[src/rtl/tcm_dma_pkg.sv]
// rtl/tcm_dma_pkg.sv - shared state encoding and mode constants for tcm_dma
package tcm_dma_pkg;

  typedef logic [2:0] state_t;

  localparam state_t ST_IDLE = 3'd0;
  localparam state_t ST_RD   = 3'd1;
  localparam state_t ST_WAIT = 3'd2;
  localparam state_t ST_WR   = 3'd3;
  localparam state_t ST_DONE = 3'd4;

  localparam logic MODE_COPY = 1'b0;
  localparam logic MODE_FILL = 1'b1;

endpackage

[src/rtl/tcm_dma_if.sv]
// rtl/tcm_dma_if.sv - scratchpad memory port between tcm_dma and its target RAM
interface tcm_dma_if #(
  parameter int DATA_WIDTH = 32,
  parameter int ADDRW      = 10
);

  logic                    mem_en_o;
  logic                    mem_we_o;
  logic [DATA_WIDTH/8-1:0] mem_be_o;
  logic [ADDRW-1:0]        mem_addr_o;
  logic [DATA_WIDTH-1:0]   mem_data_o;
  logic [DATA_WIDTH-1:0]   mem_data_i;
  logic                    mem_ready_i;

  // DMA engine side
  modport master (
    output mem_en_o,
    output mem_we_o,
    output mem_be_o,
    output mem_addr_o,
    output mem_data_o,
    input  mem_data_i,
    input  mem_ready_i
  );

  // memory side
  modport slave (
    input  mem_en_o,
    input  mem_we_o,
    input  mem_be_o,
    input  mem_addr_o,
    input  mem_data_o,
    output mem_data_i,
    output mem_ready_i
  );

endinterface

[src/rtl/tcm_dma.sv]
// rtl/tcm_dma.sv - copy/fill DMA engine for a single-port tightly coupled scratchpad
module tcm_dma
  import tcm_dma_pkg::*;
#(
  parameter int DATA_WIDTH = 32,
  parameter int N_ENTRIES  = 1024,
  parameter int ADDRW      = $clog2(N_ENTRIES)
) (
  input  logic                  clk_i,
  input  logic                  rst_i,
  input  logic                  start_i,
  input  logic                  mode_i,
  input  logic [ADDRW-1:0]      src_addr_i,
  input  logic [ADDRW-1:0]      dst_addr_i,
  input  logic [ADDRW:0]        len_i,
  input  logic [DATA_WIDTH-1:0] fill_data_i,
  input  logic                  abort_i,
  output logic                  busy_o,
  output logic                  done_o,
  output logic                  aborted_o,
  output logic [ADDRW:0]        words_o,
  tcm_dma_if.master             mem
);

  localparam int NBYTES = DATA_WIDTH / 8;

  state_t                state;
  logic                  mode_q;
  logic [ADDRW-1:0]      src_q;
  logic [ADDRW-1:0]      dst_q;
  logic [ADDRW:0]        len_q;
  logic [ADDRW:0]        words_q;
  logic [DATA_WIDTH-1:0] fill_q;
  logic [DATA_WIDTH-1:0] rdata_q;
  logic                  aborted_q;

  logic [ADDRW:0]        words_nxt;

  logic                  en;
  logic                  we;
  logic [NBYTES-1:0]     be;
  logic [ADDRW-1:0]      addr;
  logic [DATA_WIDTH-1:0] wdata;

  // Word address increment that wraps at N_ENTRIES even when it is not a power of two.
  function automatic logic [ADDRW-1:0] addr_inc(input logic [ADDRW-1:0] a);
    logic [ADDRW-1:0] r;
    if (a == ADDRW'(N_ENTRIES - 1)) begin
      r = '0;
    end else begin
      r = a + 1'b1;
    end
    return r;
  endfunction

  assign words_nxt = words_q + 1'b1;

  // Transfer sequencing: latch the request, walk RD/WAIT/WR per word, finish in DONE.
  always_ff @(posedge clk_i or posedge rst_i) begin
    if (rst_i) begin
      state     <= ST_IDLE;
      mode_q    <= MODE_COPY;
      src_q     <= '0;
      dst_q     <= '0;
      len_q     <= '0;
      words_q   <= '0;
      fill_q    <= '0;
      rdata_q   <= '0;
      aborted_q <= 1'b0;
    end else begin
      case (state)
        ST_IDLE: begin
          if (start_i) begin
            mode_q    <= mode_i;
            src_q     <= src_addr_i;
            dst_q     <= dst_addr_i;
            len_q     <= len_i;
            fill_q    <= fill_data_i;
            words_q   <= '0;
            aborted_q <= 1'b0;
            if (len_i == '0) begin
              state <= ST_DONE;
            end else if (mode_i == MODE_FILL) begin
              state <= ST_WR;
            end else begin
              state <= ST_RD;
            end
          end
        end
        ST_RD: begin
          if (abort_i) begin
            aborted_q <= 1'b1;
            state     <= ST_DONE;
          end else begin
            state <= ST_WAIT;
          end
        end
        ST_WAIT: begin
          if (abort_i) begin
            aborted_q <= 1'b1;
            state     <= ST_DONE;
          end else if (mem.mem_ready_i) begin
            rdata_q <= mem.mem_data_i;
            state   <= ST_WR;
          end
        end
        ST_WR: begin
          // An abort on any write, including the last one, suppresses that write.
          if (abort_i) begin
            aborted_q <= 1'b1;
            state     <= ST_DONE;
          end else begin
            words_q <= words_nxt;
            src_q   <= addr_inc(src_q);
            dst_q   <= addr_inc(dst_q);
            if (words_nxt == len_q) begin
              state <= ST_DONE;
            end else if (mode_q == MODE_FILL) begin
              state <= ST_WR;
            end else begin
              state <= ST_RD;
            end
          end
        end
        ST_DONE: begin
          state <= ST_IDLE;
        end
        default: begin
          state <= ST_IDLE;
        end
      endcase
    end
  end

  // Memory port decode; abort gates the enable combinationally so no access leaks that cycle.
  always_comb begin
    en    = 1'b0;
    we    = 1'b0;
    be    = '0;
    addr  = '0;
    wdata = '0;
    case (state)
      ST_RD: begin
        en   = !abort_i;
        addr = src_q;
      end
      ST_WR: begin
        en    = !abort_i;
        we    = !abort_i;
        be    = '1;
        addr  = dst_q;
        wdata = (mode_q == MODE_FILL) ? fill_q : rdata_q;
      end
      default: begin
      end
    endcase
  end

  assign mem.mem_en_o   = en;
  assign mem.mem_we_o   = we;
  assign mem.mem_be_o   = be;
  assign mem.mem_addr_o = addr;
  assign mem.mem_data_o = wdata;

  assign busy_o    = (state != ST_IDLE);
  assign done_o    = (state == ST_DONE);
  assign aborted_o = aborted_q;
  assign words_o   = words_q;

endmodule

[src/flat_wrapper.sv]
// flat-port wrapper written by rule: the top's interface ports become plain ports
module tcm_dma_flat import tcm_dma_pkg::*;
#(
  parameter int DATA_WIDTH = 32,
  parameter int N_ENTRIES  = 1024,
  parameter int ADDRW      = $clog2(N_ENTRIES)
)
  (clk_i, rst_i, start_i, mode_i, src_addr_i, dst_addr_i, len_i, fill_data_i, abort_i, busy_o, done_o, aborted_o, words_o, mem_mem_en_o, mem_mem_we_o, mem_mem_be_o, mem_mem_addr_o, mem_mem_data_o, mem_mem_data_i, mem_mem_ready_i);
  tcm_dma_if #(.DATA_WIDTH(DATA_WIDTH), .ADDRW(ADDRW)) mem_i ();
  input  logic clk_i;
  input  logic rst_i;
  input  logic start_i;
  input  logic mode_i;
  input  logic [ADDRW-1:0] src_addr_i;
  input  logic [ADDRW-1:0] dst_addr_i;
  input  logic [ADDRW:0] len_i;
  input  logic [DATA_WIDTH-1:0] fill_data_i;
  input  logic abort_i;
  output logic busy_o;
  output logic done_o;
  output logic aborted_o;
  output logic [ADDRW:0] words_o;
  output wire logic [$bits(mem_i.mem_en_o)-1:0] mem_mem_en_o;
  output wire logic [$bits(mem_i.mem_we_o)-1:0] mem_mem_we_o;
  output wire logic [$bits(mem_i.mem_be_o)-1:0] mem_mem_be_o;
  output wire logic [$bits(mem_i.mem_addr_o)-1:0] mem_mem_addr_o;
  output wire logic [$bits(mem_i.mem_data_o)-1:0] mem_mem_data_o;
  input wire logic [$bits(mem_i.mem_data_i)-1:0] mem_mem_data_i;
  input wire logic [$bits(mem_i.mem_ready_i)-1:0] mem_mem_ready_i;
  assign mem_mem_en_o = mem_i.mem_en_o;
  assign mem_mem_we_o = mem_i.mem_we_o;
  assign mem_mem_be_o = mem_i.mem_be_o;
  assign mem_mem_addr_o = mem_i.mem_addr_o;
  assign mem_mem_data_o = mem_i.mem_data_o;
  assign mem_i.mem_data_i = mem_mem_data_i;
  assign mem_i.mem_ready_i = mem_mem_ready_i;
  tcm_dma #(.DATA_WIDTH(DATA_WIDTH), .N_ENTRIES(N_ENTRIES), .ADDRW(ADDRW)) u_core (.clk_i(clk_i), .rst_i(rst_i), .start_i(start_i), .mode_i(mode_i), .src_addr_i(src_addr_i), .dst_addr_i(dst_addr_i), .len_i(len_i), .fill_data_i(fill_data_i), .abort_i(abort_i), .busy_o(busy_o), .done_o(done_o), .aborted_o(aborted_o), .words_o(words_o), .mem(mem_i));
endmodule
[config.mk]
export PLATFORM = ihp-sg13g2
export DESIGN_NAME = tcm_dma_flat
export DESIGN_NICKNAME = d
export VERILOG_FILES = /design/src/rtl/tcm_dma_pkg.sv /design/src/rtl/tcm_dma_if.sv /design/src/rtl/tcm_dma.sv /design/src/flat_wrapper.sv
export SDC_FILE = /design/constraint.sdc
export NUM_CORES = 1
export LEC_CHECK = 0
export BUFFER_PORTS_ARGS = -buffer_cell sg13g2_buf_2
export CELL_PAD_IN_SITES_DETAIL_PLACEMENT = 1
export CELL_PAD_IN_SITES_GLOBAL_PLACEMENT = 1
export CORE_MARGIN = 24
export CORE_UTILIZATION = 43
export DETAILED_ROUTE_END_ITERATION = 8
export PLACE_DENSITY_LB_ADDON = 0.12
export SLEW_MARGIN = 20
export SYNTH_ARGS = -nofsm -noshare
export SYNTH_HDL_FRONTEND = slang
export SYNTH_SLANG_ARGS = --single-unit
[constraint.sdc]
create_clock -name clk_i -period 3.3 [get_ports clk_i]
set_clock_uncertainty 0.1 [all_clocks]
set_input_delay 0.66 -clock clk_i [delete_from_list [all_inputs] [get_ports clk_i]]
set_output_delay 0.66 -clock clk_i [all_outputs]
set_load 0.03 [all_outputs]
# Yosys cells after proc, flatten, opt, wreduce, memory -nomap -nowiden
# Index checks and enable logic that the tools add are counted.
[totals] ff_bits=111 output_inout_bits=62 inputBits=101
[op_classes] eq_ne=11 mux=30 n_bitwise=1 n_reduce_logical=13 n_addsub=3
[op_table] cell="32-bit 2-to-1 mux" count=2
[op_table] cell="10-bit 2-to-1 mux" count=6
[op_table] cell="10-bit case mux with 2 select lines" count=3
[op_table] cell="11-bit 2-to-1 mux" count=2
[op_table] cell="11-bit case mux with 2 select lines" count=1
[op_table] cell="3-bit 2-to-1 mux" count=7
[op_table] cell="10-bit by 1-bit adder with 10-bit output, second input constant" count=2
[op_table] cell="10-bit == test, second input constant" count=2
[op_table] cell="3-bit case mux with 4 select lines" count=1
[op_table] cell="11-bit by 1-bit adder with 11-bit output, second input constant" count=1
[op_table] cell="11-bit == test" count=1
[op_table] cell="11-bit logical NOT" count=1
[op_table] cell="3-bit AND reduction" count=3
[op_table] cell="3-bit by 2-bit == test with 1-bit output, second input constant" count=2
[op_table] cell="1-bit 2-to-1 mux" count=4
[op_table] cell="2-bit 2-to-1 mux" count=2
[op_table] cell="4-bit 2-to-1 mux" count=1
[op_table] cell="2-bit != test, second input constant" count=2
[op_table] cell="2-bit AND reduction" count=2
[op_table] cell="2-bit nonzero test" count=2
[op_table] cell="3-bit by 1-bit == test with 1-bit output, second input constant" count=1
[op_table] cell="3-bit == test, second input constant" count=1
[op_table] cell="3-bit logical NOT" count=1
[op_table] cell="3-bit != test, second input constant" count=1
[op_table] cell="other kinds (7)" count=7

# Longest topological paths before layout
[logic_depth] depth_word=5 ltp_mapped=8

# Worst setup path before layout
# No wires, ideal clock.
[synth_path] path_type="register to output" start="register u_core.state[0]" end="output port mem_mem_data_o[10]" stages_incl_launch_ff=8 arrival_ns=1.077 slack_ns=1.463 required_time_ns=2.540 cell_sequence="dfrbpq_1 > buf_4 > nor2b_1 > nand2_1 > buf_2 > buf_2 > buf_2 > nor2_1"
[synth_via] elab_chain_cells=2
[synth_rtl] item="from (decl)" line_no="tcm_dma.sv:27" source="state_t state;"
[synth_rtl] item="from (signal assigned)" line_no="tcm_dma.sv:61" source="state <= ST_IDLE;"
[synth_rtl] item="from (signal assigned)" line_no="tcm_dma.sv:82" source="state <= ST_DONE;"
[synth_rtl] item="from (signal assigned)" line_no="tcm_dma.sv:84" source="state <= ST_WR;"
[synth_rtl] item="3-bit by 2-bit == test with 1-bit output" line_no="tcm_dma.sv:142" source="case (state)"
[synth_rtl] item="32-bit 2-to-1 mux" line_no="tcm_dma.sv:142"
[synth_rtl] item="to (decl)" line_no="flat_wrapper.sv:27" source="output wire logic [$bits(mem_i.mem_data_o)-1:0] mem_mem_data_o;"
# No other way between the ends.

# Final worst setup path
[layout_path] start="register u_core.state[2]" end="output port mem_mem_data_o[2]"
# Same word-level chain as after synthesis.

==> results by group <==
Synthesis
  • XOR/XNOR Fraction of Synth Area: 1.07%
  • Synth Flop Type: dfrbpq_1
  • Synth Warn #: 1
  • Mapped Cells: 616
  • Cell variety after synth: 32
  • Mapped Nets: 717
  • Mux cell area share after synthesis: 13.0%
  • Sequential cell area fraction in the yosys report: 50.0%
  • Simple-gate share of the synthesized area: 14.9%
  • Post-Syn Area: 10,900 µm²
  • Flops & latches, synth: 111
  • Post-synthesis compound-gate area fraction: 13.5%
  • Avg Cell Area, Syn: 17.7 µm²
  • Largest family of logic cells by synthesized area: simple AND/OR/NAND/NOR gates

Hold path
  • HP Class: reg2reg

Finish
  • Diode count: 0
  • Final non-filler cell total: 813
  • Nets: 915
  • Final core utilization: 52.7%
  • Most frequent cells in the layout: 162 x buf_2, 111 x dfrbpq_1, 78 x mux2_1
  • P&R area growth vs syn: 19.2%
  • Share of cells above drive strength 1: 23.4%
  • Finished Cell Area: 13,000 µm²
  • Commonest non-fill, non-tap cell in the layout: buf_2

Setup path
  • WP data arrival: 1.82 ns
  • Crit end category: output pin
  • Crit Path Class: reg2out
  • Crit start category: flip-flop
  • CP Max Fanout: 8
  • Worst R2R Setup Slack: 1.41 ns
  • CP required: 2.54 ns

Timing
  • Final Cycle Share: 78.3%
  • Final Hold Slack: 0.203 ns
  • Final setup fails: 0
  • Setup TNS: 0 ns
  • Hold Fails Final Rpt: 0
  • Slew Limit Fails: 0
  • Max_slew headroom: 81.4%
  • Final setup margin: 0.717 ns
  • Minimum clock period: 2.58 ns
  • RSZ-0062 raised after global routing: no
  • Fmax: 387 MHz
  • Least-Margin Pin Slew: 0.466 ns
  • Pins over their fanout limit: 1

Floorplan
  • Die Y: 207 µm
  • Die Area: 42,900 µm²
  • Well Taps: 0
  • Chip width: 207 µm
  • Row count: 41
  • CORE AREA: 24,600 µm²
  • IO Pins: 163
  • Starting Density: 44.2%

Clocking
  • # Post-CTS Setup Buffers: 0
  • Root buf cell: buf_8
  • CTS Buf Count: 17
  • Post-cts sizing count: 0
  • H-Tree Depth: 4
  • Longest Clk Path Bufs: 2
  • TritonCTS Sinks: 111
  • CTS Hold Bufs: 0
  • CTS tree: built
  • Clk Latency, worst-skew pair: 0.30 ns
  • Clock transition at the registers of the reported paths: 0.03 ns

Detailed routing
  • Final WL: 25,500 µm
  • First-pass iteration count of the detailed router: 4
  • Routed wire length per instance: 31.4 µm
  • Routed via count: 4,965
  • Antenna viol nets, final: 0
  • Number of vias per cell: 6.11
  • Drc violations: 0
  • DRT iter0 DRCs: 197

Placement
  • Gpl congestion: 0.557
  • HPWL after DPL: 21,000 µm
  • Place WS: 1.01 ns
  • IO Port Bufs: 162
  • Inst Count DP: 795
  • Area after DPL: 12,200 µm²

Job
  • Max-cap violations: 0

Power
  • PD cells: 439 nW/µm²
  • Maximum VDD drop: 4350 µV
  • Leakage: 734 nW
  • Pwr Total: 5.70 mW

Run status
  • Outcome: finished, violations left
  • Failing checks: max-fanout violations

GRT
  • Vias in the first global route: 5,394
  • Total gr overflow: 0
  • Largest net degree at the start of global routing: 17
  • Gr usage total: 7.94%
  • Antenna violations before repair: 0
  • First-pass GRT wire length: 38,300 µm
## registers in the layout, indices dropped and copies added, names as in the netlist
signal and flops:
u_core.fill_q 32, u_core.rdata_q 32, u_core.len_q 11, u_core.words_o 11, u_core.dst_q 10, u_core.src_q 10
u_core.state 3, u_core.aborted_o 1, u_core.mode_q 1
## per-layer routing
metal | share of wire (%) | vias up | wire (µm) | track usage (%)
Metal1 | - | 2604 | - | -
Metal2 | 53 | 2285 | 13500 | 19.6
Metal3 | 45 | 74 | 11500 | 12.8
Metal4 | 2.0 | 2 | 523 | 0.0413
Metal5 | 0.0039 | - | 1 | 0
## cell usage after synthesis, drive strengths merged, types with 7 or more instances
cell type,number,area (µm²)
o21ai,63,572
nand3,16,145
and2,12,109
nand2,27,200
nand2b,8,72.6
a21o,9,114
dfrbpq,111,5440
inv,33,181
nor2b,37,336
nor2,51,381
mux2,78,1420
buf,52,635
a22oi,20,217
nor3,7,85.3
a21oi,53,481
nand4,8,87.1
## report_power, final
group	internal (mW)	total [mW]	switching, mW
Combinational	0.790	1.67	0.883
Clock	0.727	1.11	0.380
Sequential	2.65	2.91	0.263
Total	4.17	5.70	1.53
## kinds of logic after synthesis
group	count (synthesis)
flops	111
buf+inv	85
xor+xnor	8
compound gates	151
simple gates	183
mux	78
## worst paths after layout
path,start,to,cells after the start
worst max register to register,u_core.state[0]$_DFFE_PP0P_,u_core.dst_q[6]$_DFFE_PP0P_,9
worst max-delay path,u_core.state[2]$_DFFE_PP0P_,mem_mem_data_o[2],8
min in group asynchronous,rst_i,u_core.fill_q[16]$_DFFE_PP0P_,2
worst min register to register,u_core.src_q[9]$_DFFE_PP0P_,u_core.src_q[9]$_DFFE_PP0P_,2
worst min-delay path,u_core.src_q[9]$_DFFE_PP0P_,u_core.src_q[9]$_DFFE_PP0P_,2
max in group asynchronous,rst_i,u_core.fill_q[3]$_DFFE_PP0P_,5
## final cells by class
type                            instances  area, µm²
Multi-Input combinational cell        420       4630
Clock inverter                          1       5.44
Clock buffer                           17        749
Timing Repair Buffer                  231       1970
Sequential cell                       111       5440
Inverter                               33        181
Fill cell                            1654      11700
## worst max-delay path, cell delays in order (launching register included)
cell and delay [ns]:
dfrbpq_1 0.24, nor2b_1 0.13, nand2_1 0.26, buf_1 0.20
buf_1 0.16, buf_1 0.16, buf_1 0.16, nor2_1 0.09
buf_2 0.13
Power figures use the tool's default switching activity.
